--- config.mk ---
export PLATFORM = asap7
export DESIGN_NAME = cipher_share_ctrl_flat
export DESIGN_NICKNAME = d
export VERILOG_FILES = /design/src/rtl/cipher_share_ctrl_if.sv /design/src/rtl/cipher_share_ctrl.sv /design/src/flat_wrapper.sv
export SDC_FILE = /design/constraint.sdc
export NUM_CORES = 1
export LEC_CHECK = 0
export BUFFER_PORTS_ARGS = -buffer_cell BUFx3_ASAP7_75t_R
export CAP_MARGIN = 30
export CORE_ASPECT_RATIO = 0.7
export CORE_MARGIN = 1
export CORE_UTILIZATION = 56
export CORNER = BC
export DETAILED_ROUTE_END_ITERATION = 10
export PLACE_DENSITY = 0.95
export SYNTH_ARGS = -nofsm -noshare
export SYNTH_HDL_FRONTEND = slang
export SYNTH_SLANG_ARGS = --single-unit
--- constraint.sdc ---
# times in ps, capacitances in fF
create_clock -name clk -period 335 [get_ports clk]
set_clock_uncertainty 15 [all_clocks]
set_input_delay 67 -clock clk [delete_from_list [all_inputs] [get_ports clk]]
set_output_delay 67 -clock clk [all_outputs]
set_load 1 [all_outputs]
--- src/rtl/cipher_share_ctrl_if.sv ---
// Bundle of every non-clock/reset signal around the shared cipher controller:
// key management, two requesters, the cipher core side, the response port
// and debug visibility. The controller takes the slave view, the environment
// takes the master view.
//
// Handshake rule for all valid/ready pairs here: a transfer happens on a
// rising clk edge where both valid and ready are high. The response side holds
// resp_valid/resp_data/resp_id stable until resp_ready is seen.
interface cipher_share_ctrl_if #(
    parameter int DATA_W = 8,
    parameter int CNT_W  = 16
);
    logic              key_wr_en;
    logic [DATA_W-1:0] key_wr_data;
    logic              key_lock;
    logic              key_err;

    logic              req0_valid;
    logic [DATA_W-1:0] req0_data;
    logic              req0_ready;
    logic              req1_valid;
    logic [DATA_W-1:0] req1_data;
    logic              req1_ready;

    logic              core_start;
    logic [DATA_W-1:0] core_data_in;
    logic [DATA_W-1:0] core_key;
    logic [DATA_W-1:0] core_data_out;

    logic              resp_valid;
    logic [DATA_W-1:0] resp_data;
    logic              resp_id;
    logic              resp_ready;

    logic [CNT_W-1:0]  txn_count;
    logic [1:0]        state_dbg;

    modport slave (
        input  key_wr_en, key_wr_data, key_lock,
        output key_err,
        input  req0_valid, req0_data, req1_valid, req1_data,
        output req0_ready, req1_ready,
        output core_start, core_data_in, core_key,
        input  core_data_out,
        output resp_valid, resp_data, resp_id,
        input  resp_ready,
        output txn_count, state_dbg
    );

    modport master (
        output key_wr_en, key_wr_data, key_lock,
        input  key_err,
        output req0_valid, req0_data, req1_valid, req1_data,
        input  req0_ready, req1_ready,
        input  core_start, core_data_in, core_key,
        output core_data_out,
        input  resp_valid, resp_data, resp_id,
        output resp_ready,
        input  txn_count, state_dbg
    );
endinterface

--- src/rtl/cipher_share_ctrl.sv ---
// Round-robin sharing of one registered XOR cipher core between two
// requesters. One transaction at a time: accept, issue to the core, capture
// the core result, then hold it on the response port until taken. The block
// also owns the core key register (write-lockable, zero keys rejected) and a
// saturating count of completed transactions.
module cipher_share_ctrl #(
    parameter int                DATA_W  = 8,
    parameter logic [DATA_W-1:0] KEY_RST = 8'h42,
    parameter int                CNT_W   = 16
) (
    input  logic                 clk,
    input  logic                 reset_n,
    cipher_share_ctrl_if.slave   bus
);
    typedef enum logic [1:0] {
        S_IDLE  = 2'd0,
        S_ISSUE = 2'd1,
        S_WAIT  = 2'd2,
        S_RESP  = 2'd3
    } state_t;

    state_t            state_q, state_d;
    logic [DATA_W-1:0] key_q;
    logic              lock_q;
    logic              rr_q;        // 1: req1 wins the next tie
    logic [DATA_W-1:0] cap_data_q;
    logic              cap_id_q;
    logic [DATA_W-1:0] resp_data_q;
    logic [CNT_W-1:0]  txn_q;
    logic              key_err_q;
    logic              grant0, grant1;
    logic              key_wr_ok;

    // Key writes only land between transactions, while unlocked, and never as zero.
    assign key_wr_ok = bus.key_wr_en && (state_q == S_IDLE) && !lock_q
                       && (bus.key_wr_data != '0);

    // Next-state and grant decode; grants can only be raised while idle.
    always_comb begin
        state_d = state_q;
        grant0  = 1'b0;
        grant1  = 1'b0;
        case (state_q)
            S_IDLE: begin
                if (bus.req0_valid && (!bus.req1_valid || !rr_q)) begin
                    grant0 = 1'b1;
                end else if (bus.req1_valid) begin
                    grant1 = 1'b1;
                end
                if (grant0 || grant1) begin
                    state_d = S_ISSUE;
                end
            end
            S_ISSUE: state_d = S_WAIT;
            S_WAIT:  state_d = S_RESP;
            S_RESP: begin
                if (bus.resp_ready) begin
                    state_d = S_IDLE;
                end
            end
            default: state_d = S_IDLE;
        endcase
    end

    // State register; reset abandons any in-flight transaction.
    always_ff @(posedge clk) begin
        if (!reset_n) begin
            state_q <= S_IDLE;
        end else begin
            state_q <= state_d;
        end
    end

    // Key register, sticky lock and one-cycle rejection pulse.
    always_ff @(posedge clk) begin
        if (!reset_n) begin
            key_q     <= KEY_RST;
            lock_q    <= 1'b0;
            key_err_q <= 1'b0;
        end else begin
            key_err_q <= bus.key_wr_en && !key_wr_ok;
            if (key_wr_ok) begin
                key_q <= bus.key_wr_data;
            end
            if (bus.key_lock) begin
                lock_q <= 1'b1;
            end
        end
    end

    // Request capture, round-robin pointer and core result capture.
    always_ff @(posedge clk) begin
        if (!reset_n) begin
            rr_q        <= 1'b0;
            cap_data_q  <= '0;
            cap_id_q    <= 1'b0;
            resp_data_q <= '0;
        end else begin
            if (grant0 || grant1) begin
                cap_data_q <= grant1 ? bus.req1_data : bus.req0_data;
                cap_id_q   <= grant1;
                rr_q       <= grant0;
            end
            if (state_q == S_WAIT) begin
                resp_data_q <= bus.core_data_out;
            end
        end
    end

    // Completed-transaction counter, sticks at all-ones.
    always_ff @(posedge clk) begin
        if (!reset_n) begin
            txn_q <= '0;
        end else if ((state_q == S_RESP) && bus.resp_ready
                     && (txn_q != {CNT_W{1'b1}})) begin
            txn_q <= txn_q + 1'b1;
        end
    end

    assign bus.req0_ready   = grant0 && reset_n;
    assign bus.req1_ready   = grant1 && reset_n;
    assign bus.core_start   = (state_q == S_ISSUE);
    assign bus.core_data_in = (state_q == S_ISSUE) ? cap_data_q : '0;
    assign bus.core_key     = key_q;
    assign bus.resp_valid   = (state_q == S_RESP);
    assign bus.resp_data    = resp_data_q;
    assign bus.resp_id      = cap_id_q;
    assign bus.key_err      = key_err_q;
    assign bus.txn_count    = txn_q;
    assign bus.state_dbg    = state_q;
endmodule

--- src/flat_wrapper.sv ---
// flat-port wrapper written by rule: the top's interface ports become plain ports
module cipher_share_ctrl_flat 
#(
    parameter int                DATA_W  = 8,
    parameter logic [DATA_W-1:0] KEY_RST = 8'h42,
    parameter int                CNT_W   = 16
)
  (clk, reset_n, bus_key_wr_en, bus_key_wr_data, bus_key_lock, bus_key_err, bus_req0_valid, bus_req0_data, bus_req1_valid, bus_req1_data, bus_req0_ready, bus_req1_ready, bus_core_start, bus_core_data_in, bus_core_key, bus_core_data_out, bus_resp_valid, bus_resp_data, bus_resp_id, bus_resp_ready, bus_txn_count, bus_state_dbg);
  cipher_share_ctrl_if #(.DATA_W(DATA_W), .CNT_W(CNT_W)) bus_i ();
  input  logic clk;
  input  logic reset_n;
  input wire logic [$bits(bus_i.key_wr_en)-1:0] bus_key_wr_en;
  input wire logic [$bits(bus_i.key_wr_data)-1:0] bus_key_wr_data;
  input wire logic [$bits(bus_i.key_lock)-1:0] bus_key_lock;
  output wire logic [$bits(bus_i.key_err)-1:0] bus_key_err;
  input wire logic [$bits(bus_i.req0_valid)-1:0] bus_req0_valid;
  input wire logic [$bits(bus_i.req0_data)-1:0] bus_req0_data;
  input wire logic [$bits(bus_i.req1_valid)-1:0] bus_req1_valid;
  input wire logic [$bits(bus_i.req1_data)-1:0] bus_req1_data;
  output wire logic [$bits(bus_i.req0_ready)-1:0] bus_req0_ready;
  output wire logic [$bits(bus_i.req1_ready)-1:0] bus_req1_ready;
  output wire logic [$bits(bus_i.core_start)-1:0] bus_core_start;
  output wire logic [$bits(bus_i.core_data_in)-1:0] bus_core_data_in;
  output wire logic [$bits(bus_i.core_key)-1:0] bus_core_key;
  input wire logic [$bits(bus_i.core_data_out)-1:0] bus_core_data_out;
  output wire logic [$bits(bus_i.resp_valid)-1:0] bus_resp_valid;
  output wire logic [$bits(bus_i.resp_data)-1:0] bus_resp_data;
  output wire logic [$bits(bus_i.resp_id)-1:0] bus_resp_id;
  input wire logic [$bits(bus_i.resp_ready)-1:0] bus_resp_ready;
  output wire logic [$bits(bus_i.txn_count)-1:0] bus_txn_count;
  output wire logic [$bits(bus_i.state_dbg)-1:0] bus_state_dbg;
  assign bus_i.key_wr_en = bus_key_wr_en;
  assign bus_i.key_wr_data = bus_key_wr_data;
  assign bus_i.key_lock = bus_key_lock;
  assign bus_key_err = bus_i.key_err;
  assign bus_i.req0_valid = bus_req0_valid;
  assign bus_i.req0_data = bus_req0_data;
  assign bus_i.req1_valid = bus_req1_valid;
  assign bus_i.req1_data = bus_req1_data;
  assign bus_req0_ready = bus_i.req0_ready;
  assign bus_req1_ready = bus_i.req1_ready;
  assign bus_core_start = bus_i.core_start;
  assign bus_core_data_in = bus_i.core_data_in;
  assign bus_core_key = bus_i.core_key;
  assign bus_i.core_data_out = bus_core_data_out;
  assign bus_resp_valid = bus_i.resp_valid;
  assign bus_resp_data = bus_i.resp_data;
  assign bus_resp_id = bus_i.resp_id;
  assign bus_i.resp_ready = bus_resp_ready;
  assign bus_txn_count = bus_i.txn_count;
  assign bus_state_dbg = bus_i.state_dbg;
  cipher_share_ctrl #(.DATA_W(DATA_W), .KEY_RST(KEY_RST), .CNT_W(CNT_W)) u_core (.clk(clk), .reset_n(reset_n), .bus(bus_i));
endmodule
* After elaboration in Yosys (flattened, before gate mapping) *
Cells that the tools add are included.

operators by class
  add/sub/neg operators = 1
  $mul = 0
  div/mod/pow operators = 0
  $lt $le $gt $ge = 0
  equality and inequality tests = 6
  shifts and indexed selects = 0
  mux-type cells = 12
  bitwise logic cells = 0
  reductions and logical operators = 19

operators by type and width
  cell                   count
  $add 16x1->16 const B  1
  $mux 8                 2
  $ne 16x16->1 const B   1
  $logic_and 1x1->1      9
  $pmux 2 s4             1
  $reduce_bool 8->1      1
  $mux 1                 7
  $eq 2x2->1 const B     2
  $logic_not 1->1        4
  $mux 2                 2
  $logic_or 1x1->1       3
  $eq 2x1->1 const B     1
  $logic_not 2->1        1
  $ne 2x1->1 const B     1
  $ne 2x2->1 const B     1
  $reduce_and 2->1       1

word-level totals
  flip-flop bits (word level) = 46
  bits in latches = 0
  bits in writable memories = 0
  bits in read-only memories = 0
  input port bits = 39
  output and inout bits = 48
  memories = 0

* Logic depth before layout (Yosys ltp) *
Gate-level depths: netlist of the first run.

  depth after elaboration = 8
  mapped depth = 7
  depth with buffers taken out = 5

* Worst setup path after synthesis of the first run *
OpenSTA, ideal clock, no wires.

  path type = in2out
  from = input port bus_req0_valid
  to = output port bus_req0_ready
  data arrival time = 136.7 ps
  slack = 116.3 ps
  cell stages on the path = 4
  buffers on the path = 1
  cell sequence = AND3x1 > OA21x2 > BUFx2 > AND2x2

on the way
  word-level cells in the longest chain between the ends = 5

ends and longest elaborated chain
  element              line                      RTL
  from (decl)          flat_wrapper.sv:16        input wire logic [$bits(bus_i.req0_valid)-1:0] bus_req0_valid;
  $logic_and 1x1->1    cipher_share_ctrl.sv:45   if (bus.req0_valid && (!bus.req1_valid || !rr_q)) begin
  $mux 1               cipher_share_ctrl.sv:45
  $mux 1 (2 in a row)  cipher_share_ctrl.sv:43   case (state_q)
  $logic_and 1x1->1    cipher_share_ctrl.sv:120  assign bus.req0_ready = grant0 && reset_n;
  to (decl)            flat_wrapper.sv:20        output wire logic [$bits(bus_i.req0_ready)-1:0] bus_req0_ready;

Every way passes these cells. The select of a mux whose other input is x is not followed.

* Worst setup path in the final report of the first run *
  from = register u_core.state_q[0] (netlist: u_core.bus.state_dbg[0])
  to = output port bus_core_data_in[6]

on the way
  word-level cells in the longest chain between the ends = 2

ends and longest elaborated chain
  element                 line                      RTL
  from (decl)             cipher_share_ctrl.sv:22   state_t state_q, state_d;
  from (signal assigned)  cipher_share_ctrl.sv:70   state_q <= state_d;
  $eq 2x1->1              cipher_share_ctrl.sv:123  assign bus.core_data_in = (state_q == S_ISSUE) ? cap_data_q : '0;
  $mux 8                  cipher_share_ctrl.sv:123
  to (decl)               flat_wrapper.sv:23        output wire logic [$bits(bus_i.core_data_in)-1:0] bus_core_data_in;

Every way passes these cells.

==> results of run 1 <==
[kinds of logic after synthesis]
group	count (synthesis)
buffers and inverters	58
AOI/OAI and AO/OA	72
DFF	46
and+or+nand+nor	94
[report_power, final]
part           internal, mW  total (mW)  switching (mW)
registers             0.224       0.235          0.0107
clock network        0.0296      0.0974          0.0678
logic                0.0510      0.0895          0.0384
total                 0.304       0.421           0.117
[critical path, stage by stage, from the launching register on]
cell	delay (ps)
DFFHQNx1	77
INVx1	23
NAND2x1	41
NOR2x1	15
BUFx3	16
[final timing paths]
check	slack, ps	from	endpoint
max reg2reg	95	u_core.bus.state_dbg[0]	u_core.bus.txn_count[13]
max	38	u_core.bus.state_dbg[0]	bus_core_data_in[6]
min reg2reg	26	u_core.bus.txn_count[15]	u_core.bus.txn_count[15]
min	18	bus_key_wr_en	u_core.bus.key_err
[layer usage]
layer  wire, µm  vias up  track usage
M1            -     1086            -
M2          264     1410        0.203
M3          330      234        0.164
M4           99       58       0.0526
M5           44        2       0.0381
M6            0        0            0
M7            0        -            0
[final cells by class]
type	instances	area share
Multi-Input combinational cell	166	0.417
Sequential cell	46	0.316
Timing Repair Buffer	86	0.177
Inverter	43	0.0450
Tap cell	46	0.0316
Clock buffer	7	0.0120
Clock inverter	1	0.00172
[state kept, by name, summed over array words and instances (netlist names)]
name and count:
u_core.rr_q 1, u_core.bus.resp_id 1, u_core.bus.key_err 1, u_core.bus.core_key 8, u_core.bus.txn_count 16, u_core.cap_data_q 8, u_core.bus.state_dbg 2, u_core.lock_q 1
u_core.bus.resp_data 8
[stage by stage]
step,instances,instance area [µm²],utilization
final,395,42.5,0.736
after global routing,395,42.5,0.736
after CTS,395,42.5,0.736
after detailed placement,387,41.9,0.726
after global placement,387,41.9,0.726
after floorplan,270,34.3,-
[placed cells by master (no fill, tap or decap), drive strengths merged]
cell    Yosys  routed
AO211       1       1
NOR3        4       4
AND5        5       5
AO22        8       8
AO31        3       3
AND2        6       6
NOR2       21      21
OR5         4       4
AOI21       3       3
DFFHQN     46      46
OR4         8       8
OA21       16      16
OR2         6       6
AND4        3       3
OR3         7       7
AND3       13      13
BUF        15      93
INV        43      44
AO21       19      19
OAI22       1       1
OAI21       2       2
NAND3       3       3
OA211      18      18
AOI211      1       1
NAND2      14      14
==> results_dict.tcl, run 1 <==
set metrics [dict create \
    grt_usage 0.0925 \
    netlist.area_leader.share 0.391 \
    ys.flop_type "DFFHQNx1" \
    synth-simple-area-share 0.273 \
    io_pins 87 \
    cts_setup_buffers 0 \
    post_synth_main_area_contributors "DFFHQNx1 39%, OA211x2 6.1%, INVx1 5.4%" \
    io_buffers 86 \
    multi_input_area_um2 17.7 \
    reg2reg_depth 5 \
    status "complete, no violations" \
    routed_via_density 7.06 \
    clk_path_buf_depth 2 \
    numCtsBuffers 5 \
    hold_depth 2 \
    layout_min_cycle_time_ps 297 \
    slew_viol_final 0 \
    yosys.cell_types.count 32 \
    worstSetupPathType "reg -> out" \
    whs_ps 18.1 \
    grt_max_degree 47 \
    p_leak_nw 26.8 \
    synth.most_common_cell "DFFHQNx1" \
    min_period_over_period 0.888 \
    hold_violations 0 \
    fillers 299 \
    cp.required_ps 253 \
    dr_total_vias 2790 \
    power_density_nw_per_um2 9930 \
    ys_ff_latch 46 \
    seqCellArea_um2 13.4 \
    dr.pass1.iters 4 \
    synth_comb_area_leader "simple AND/OR/NAND/NOR gates" \
    core_area_um2 57.7 \
    critPathMaxFanout 17 \
    yosysWarnings 1 \
    syn_nets 309 \
    design_power_total_uw 421 \
    htree_levels 2 \
    max_freq_mhz 3360 \
    critPathArrivalTime_ps 215 \
    preCtsSetupSlack_ps 88.0 \
    synthCells 270 \
    route.detailed.drc 0 \
    grt_pass1_wl_um 1170 \
    insertion_delay_ps 43 \
    min_path_type "in -> reg" \
    avgSynthCellArea_um2 0.127 \
    synthArstFlopShare 0 \
    num-nets-final 387 \
    die_y_um 8.55 \
    synth_common_cells "46 x DFFHQNx1, 42 x INVx1, 21 x NOR2x1" \
    start_kind "register" \
    drt-wirelength-per-cell_um 1.87 \
    synth-compound-area-share 0.242 \
    ir_drop_mv 4.22 \
    synth-seq-area-share 0.391 \
    setup_viol 0 \
    max_slew_margin 0.720 \
    path_clk_slew_ps 31 \
    post_cts_resized 0 \
    end_kind "output port" \
    wirelength_um 739 \
    synth_fa_ha_area_frac 0 \
    cts_sinks 46 \
    die_x_um 11.4 \
    grt_overflow 0 \
    num_rows 23 \
    fin_ws_ps 37.7 \
    dp_hpwl_um 571 \
    n_antenna_cell 0 \
    worstMarginPinSlew_ps 89.6 \
    grt_pass1_vias 2535 \
    gp_congestion 0.552 \
    start_util 0.595 \
    area_growth_pct 23.7 \
    syn-cell-area_um2 34.3 \
    ctsRootBufferMaster "BUFx2" \
    drt_iter0_markers 57 \
    die_area_um2 97.1 \
    drive_gt1_frac 0.441 \
    drt.antenna.violating_nets 0 \
    rsz0062_at_grt "no" \
    drv_cap 0 \
    yosysTopAreaCell "DFFHQNx1" \
    hold_buffers 0 \
    synth_xor_xnor_area_share 0 \
    cts_tree "built" \
    tns_ps 0 \
]
Note: power is estimated with default switching activity, not from simulation.
==> run 2: changes to the inputs <==
--- a/config.mk
+++ b/config.mk
@@ -5,6 +5,7 @@
 export SDC_FILE = /design/constraint.sdc
 export NUM_CORES = 1
 export LEC_CHECK = 0
+export ABC_AREA = 1
 export BUFFER_PORTS_ARGS = -buffer_cell BUFx3_ASAP7_75t_R
 export CAP_MARGIN = 30
 export CORE_ASPECT_RATIO = 0.7
==> constraint.sdc (replaced) <==
# times in ps, capacitances in fF
create_clock -name clk -period 370 [get_ports clk]
set_clock_uncertainty 15 [all_clocks]
set_input_delay 74 -clock clk [delete_from_list [all_inputs] [get_ports clk]]
set_output_delay 74 -clock clk [all_outputs]
set_load 1 [all_outputs]
==> run 2 against run 1 <==
Effect of this change: synthesized cell count grew 14%; non-clock buffer count up 3; critical path depth increased by 1; synthesized area up 6.3%; hold slack better by 4.7 ps; combinational power rose by 8.8%; cell count grew 12%; register-to-register slack improved by 30 ps; first-iteration DRC count grew 7.0%; critical path type unchanged; largest cell class unchanged.
==> results_dict.tcl, run 2 <==
set metrics [dict create \
    cts_sinks 46 \
    start_util 0.586 \
    wirelength_um 721 \
    drive_gt1_frac 0.328 \
    min_path_type "reg -> reg" \
    ys.flop_type "DFFHQNx1" \
    insertion_delay_ps 42 \
    numCtsBuffers 5 \
    dp_hpwl_um 586 \
    critPathArrivalTime_ps 223 \
    clockPowerShare 0.316 \
    htree_levels 2 \
    syn-cell-area_um2 36.5 \
    layout_common_cells "88 x BUFx3, 57 x INVx1, 46 x DFFHQNx1, 45 x NAND2x1, 33 x NOR2x1" \
    yosysTopAreaCell "DFFHQNx1" \
    post_cts_resized 0 \
    drt.antenna.violating_nets 0 \
    n_antenna_cell 0 \
    grt_overflow 0 \
    fin_ws_ps 57.6 \
    grt_usage 0.0897 \
    postLayoutCoreUtil 0.739 \
    p_comb_frac 0.214 \
    synth_common_cells "57 x INVx1, 46 x DFFHQNx1, 45 x NAND2x1" \
    hold_buffers 0 \
    p_leak_nw 28.6 \
    setup_viol 0 \
    dr_total_vias 2756 \
    reg2reg_to "u_core.bus.txn_count[10]" \
    cts_tree "built" \
    synth.most_common_cell "INVx1" \
    path_clk_slew_ps 33 \
    ir_drop_mv 4.38 \
    finalNonFillerCells 441 \
    die_area_um2 102 \
    max_freq_mhz 3200 \
    cp.required_ps 281 \
    io_pins 87 \
    netlist.area_leader.share 0.368 \
    worstMarginPinSlew_ps 112 \
    die_y_um 8.75 \
    drt_iter0_markers 61 \
    synthCells 307 \
    clk_path_buf_depth 2 \
    drt-wirelength-per-cell_um 1.63 \
    slew_viol_final 0 \
    gp_congestion 0.541 \
    num_rows 24 \
    preCtsSetupSlack_ps 89.2 \
    min_period_over_period 0.844 \
    hold_violations 0 \
    fillers 330 \
    syn_nets 346 \
    routed-wl-m4_um 94 \
    core_area_um2 62.3 \
    grt_pass1_wl_um 1200 \
    avgSynthCellArea_um2 0.119 \
    final_common_cell "BUFx3" \
    min_to "u_core.bus.core_key[7]" \
    hold_depth 1 \
    p_sw_frac 0.279 \
    num-nets-final 431 \
    m3_length_um 310 \
    min_from "u_core.bus.core_key[7]" \
    r2r_slack_ps 125 \
    rsz0062_at_grt "no" \
    yosys.cell_types.count 24 \
    ctsRootBufferMaster "BUFx2" \
    yosysWarnings 1 \
    grt_pass1_vias 2624 \
    largest_reg_flops 16 \
    cts_setup_buffers 0 \
    route.detailed.drc 0 \
    dr.pass1.iters 2 \
    design_area_um2 46.0 \
    status "complete, no violations" \
    area_growth_pct 26.1 \
    place_area_um2 44.9 \
    layout_min_cycle_time_ps 312 \
    ys_ff_latch 46 \
    post_synth_main_area_contributors "DFFHQNx1 37%, NAND2x1 11%, AOI21x1 9.3%" \
    switchingPower_uw 127 \
    synthArstFlopShare 0 \
    io_buffers 86 \
    reg2reg_depth 7 \
    die_x_um 11.6 \
    start_kind "register" \
    routed_via_density 6.25 \
    dp.cells 433 \
    worstSetupPathType "reg -> out" \
    grt_max_degree 33 \
    drv_cap 0 \
    max_slew_margin 0.651 \
    p_seq_frac 0.470 \
    wl_m2_um 277 \
    intPower_uw 328 \
    critPathMaxFanout 12 \
    synth-seq-area-share 0.368 \
    power_density_nw_per_um2 9880 \
    end_kind "output port" \
    tns_ps 0 \
    regToRegStartpoint "u_core.bus.state_dbg[1]" \
]
==> run 2: worst max-delay path by stage <==
stage,start,to,slack (ps),depth (start not counted)
after detailed placement,bus_req1_valid,bus_req1_ready,89,7
after CTS,u_core.bus.state_dbg[1],bus_req1_ready,58,5
after floorplan,bus_req1_valid,bus_req0_ready,118,5
final,u_core.bus.state_dbg[1],bus_req1_ready,58,5
after global placement,bus_req1_valid,bus_req1_ready,92,7
after global routing,u_core.bus.state_dbg[1],bus_req1_ready,50,5
==> run 2: kinds of logic (layout without fill, tap and decap cells) <==
| kind of cell | after synthesis | after routing | synth area share |
|---|---|---|---|
| and+or+nand+nor | 111 | 111 | 0.282 |
| AOI/OAI and AO/OA | 79 | 79 | 0.249 |
| buffers and inverters | 70 | 156 | 0.0963 |
| DFF | 46 | 46 | 0.368 |
| xor gates and xnor gates | 1 | 1 | 0.00439 |
==> run 2: power by group through the flow <==
stage	Combinational [mW]	Clock, mW	Sequential [mW]
floorplan	0.0646	0	0.219
global placement	0.0959	0	0.221
detailed placement	0.0975	0	0.221
CTS	0.0979	0.144	0.214
global route	0.102	0.150	0.215
finish	0.0974	0.144	0.214
==> run 2: final cells by class <==
cell class | count | area [µm²] | area share
multi-input combinational | 191 | 19.6 | 0.425
sequential | 46 | 13.4 | 0.291
timing repair buffer | 89 | 7.90 | 0.172
inverter | 59 | 2.61 | 0.0567
tap | 48 | 1.40 | 0.0304
clock buffer | 7 | 1.04 | 0.0225
clock inverter | 1 | 0.102 | 0.00222
==> run 2: worst max-delay path, cell delays in order (launching register included) <==
cell and delay (ps):
DFFHQNx1 70, AND2x2 33, NAND2x1 16, NOR2x2 22, AND2x2 25, BUFx3 13
==> run 2: per-stage QoR <==
step	hold slack, ps	power, mW
global route	21.6	0.466
global placement	21.0	0.317
CTS	23.0	0.455
finish	22.8	0.455
floorplan	20.1	0.283
detailed placement	21.1	0.318
==> run 2: layer usage <==
layer  track usage  share of wire
M2           0.205           0.38
M3           0.155           0.43
M4          0.0436           0.13
M5          0.0373          0.054
M6               0              0
M7               0              0
==> run 3: changes to the inputs <==
--- a/config.mk
+++ b/config.mk
@@ -5,15 +5,15 @@
 export SDC_FILE = /design/constraint.sdc
 export NUM_CORES = 1
 export LEC_CHECK = 0
-export ABC_AREA = 1
+export ABC_AREA = 0
 export BUFFER_PORTS_ARGS = -buffer_cell BUFx3_ASAP7_75t_R
 export CAP_MARGIN = 30
 export CORE_ASPECT_RATIO = 0.7
 export CORE_MARGIN = 1
-export CORE_UTILIZATION = 56
+export CORE_UTILIZATION = 47
 export CORNER = BC
 export DETAILED_ROUTE_END_ITERATION = 10
-export PLACE_DENSITY = 0.95
+export PLACE_DENSITY = 0.87
 export SYNTH_ARGS = -nofsm -noshare
 export SYNTH_HDL_FRONTEND = slang
 export SYNTH_SLANG_ARGS = --single-unit
==> constraint.sdc (replaced) <==
# times in ps, capacitances in fF
create_clock -name clk -period 280 [get_ports clk]
set_clock_uncertainty 15 [all_clocks]
set_input_delay 56 -clock clk [delete_from_list [all_inputs] [get_ports clk]]
set_output_delay 56 -clock clk [all_outputs]
set_load 1 [all_outputs]
==> run 3 against run 2 <==
Effect of this change: die area increased by 9.6%; critical path depth decreased by 1; sequential share of layout area increased by 2.1 points; utilization decreased by 14 points; sequential power increased by 30%; wire length decreased by 0.42%; largest power group unchanged.
==> results_dict.tcl, run 3 (synthesized netlist as in run 1, its figures left out) <==
set metrics [dict create \
    regToRegStartpoint "u_core.bus.txn_count[7]" \
    layout_min_cycle_time_ps 268 \
    post_cts_resized 0 \
    cts_sinks 46 \
    routed_via_density 6.77 \
    grt_pass1_wl_um 1190 \
    largest_reg_flops 16 \
    start_util 0.482 \
    min_to "u_core.bus.key_err" \
    die_x_um 12.2 \
    worstMarginPinSlew_ps 88.8 \
    slew_viol_final 0 \
    max_slew_margin 0.722 \
    grt_max_degree 27 \
    ctsRootBufferMaster "BUFx2" \
    fillers 366 \
    dp_hpwl_um 561 \
    preCtsSetupSlack_ps 55.8 \
    die_area_um2 112 \
    clk_path_buf_depth 2 \
    final_common_cell "BUFx3" \
    worstSetupPathType "reg -> out" \
    hold_depth 2 \
    ir_drop_mv 3.20 \
    n_antenna_cell 0 \
    status "complete, no violations" \
    drt_iter0_markers 53 \
    drt-wirelength-per-cell_um 1.78 \
    drt.antenna.violating_nets 0 \
    drive_gt1_frac 0.444 \
    htree_levels 2 \
    path_clk_slew_ps 32 \
    min_from "bus_key_wr_en" \
    drv_cap 0 \
    r2r_slack_ps 53 \
    min_path_type "in -> reg" \
    fin_ws_ps 11.5 \
    io_buffers 86 \
    rsz0062_at_grt "no" \
    wirelength_um 718 \
    grt_usage 0.0797 \
    reg2reg_depth 4 \
    cp.required_ps 209 \
    p_leak_nw 27.1 \
    insertion_delay_ps 42 \
    power_density_nw_per_um2 12300 \
    intPower_uw 386 \
    dr.pass1.iters 3 \
    core_area_um2 71.3 \
    start_kind "register" \
    die_y_um 9.15 \
    end_kind "output port" \
    hold_buffers 0 \
    max_freq_mhz 3720 \
    m3_length_um 298 \
    io_pins 87 \
    min_period_over_period 0.959 \
    route.detailed.drc 0 \
    num-nets-final 389 \
    p_sw_frac 0.271 \
    p_seq_frac 0.526 \
    critPathArrivalTime_ps 197 \
    grt_overflow 0 \
    switchingPower_uw 143 \
    wl_m2_um 274 \
    dr_total_vias 2729 \
    area_growth_pct 25.3 \
    reg2reg_to "u_core.bus.txn_count[0]" \
    critPathMaxFanout 14 \
    num_rows 26 \
    grt_pass1_vias 2688 \
    setup_viol 0 \
    cts_setup_buffers 0 \
    clockPowerShare 0.267 \
    tns_ps 0 \
    numCtsBuffers 5 \
    gp_congestion 0.545 \
    hold_violations 0 \
    p_comb_frac 0.208 \
    cts_tree "built" \
    routed-wl-m4_um 111 \
    layout_common_cells "88 x BUFx3, 46 x DFFHQNx1, 42 x INVx1, 21 x NOR2x1, 18 x OA211x2" \
]
## run 3: cell count changes in the layout (fill, tap and decap cells not counted), sizes merged, moves of 9 or more
| cell | before | now |
|---|---|---|
| OA21 | 6 | 16 |
| AO21 | 9 | 19 |
| OAI21 | 18 | 2 |
| NAND2 | 47 | 14 |
| OA211 | 9 | 18 |
| AOI21 | 29 | 3 |
| INV | 60 | 44 |
| NOR2 | 37 | 21 |
## run 3: per-layer routing
metal,track usage,up-vias,part of all wire
M1,-,1090,-
M2,0.175,1383,0.38
M3,0.137,208,0.42
M4,0.0543,48,0.15
M5,0.0269,0,0.047
M6,0,0,0
M7,0,-,0
## run 3: how the worst max path moves through the flow
stage | end | cells after the start | slack [ps] | start
CTS | bus_req1_ready | 4 | 13 | u_core.bus.state_dbg[0]
global route | bus_req1_ready | 4 | 6 | u_core.bus.state_dbg[0]
global placement | bus_req1_ready | 5 | 58 | bus_req0_valid
detailed placement | u_core.bus.txn_count[0] | 4 | 56 | u_core.bus.txn_count[7]
floorplan | u_core.bus.txn_count[0] | 5 | 72 | u_core.bus.txn_count[7]
finish | bus_req1_ready | 4 | 12 | u_core.bus.state_dbg[0]
## run 3: critical path, stage by stage, from the launching register on
cell and delay, ps:
DFFHQNx1 49, BUFx3 26, AND4x1 43, AND2x2 22, BUFx3 12
## run 3: final cells by class
type / instances / area (µm²) / area share
clock inverter: 1 / 0.102 / 0.00237
multi-input combinational: 166 / 17.7 / 0.411
tap: 52 / 1.52 / 0.0353
timing repair buffer: 88 / 7.70 / 0.179
sequential: 46 / 13.4 / 0.312
inverter: 43 / 1.91 / 0.0444
clock buffer: 7 / 0.671 / 0.0156
## run 3: per-stage QoR
| stage | cell area [µm²] | util | power [mW] | instances | hold slack [ps] |
|---|---|---|---|---|---|
| 5_1_grt | 43.0 | 0.603 | 0.543 | 403 | 2.97 |
| 3_3_place_gp | 42.2 | 0.592 | 0.397 | 395 | 23.6 |
| 3_5_place_dp | 42.2 | 0.592 | 0.398 | 395 | 24.3 |
| 4_1_cts | 43.0 | 0.603 | 0.530 | 403 | 5.28 |
| 6_report | 43.0 | 0.603 | 0.530 | 403 | 5.66 |
| 2_1_floorplan | 34.3 | - | 0.358 | 270 | 21.3 |
## run 3: power groups by stage
| stage | clock network [mW] | logic [mW] | registers, mW |
|---|---|---|---|
| 2_1_floorplan | 0 | 0.0717 | 0.286 |
| 3_3_place_gp | 0 | 0.109 | 0.288 |
| 3_5_place_dp | 0 | 0.110 | 0.288 |
| 4_1_cts | 0.142 | 0.110 | 0.278 |
| 5_1_grt | 0.149 | 0.115 | 0.279 |
| 6_report | 0.141 | 0.110 | 0.278 |
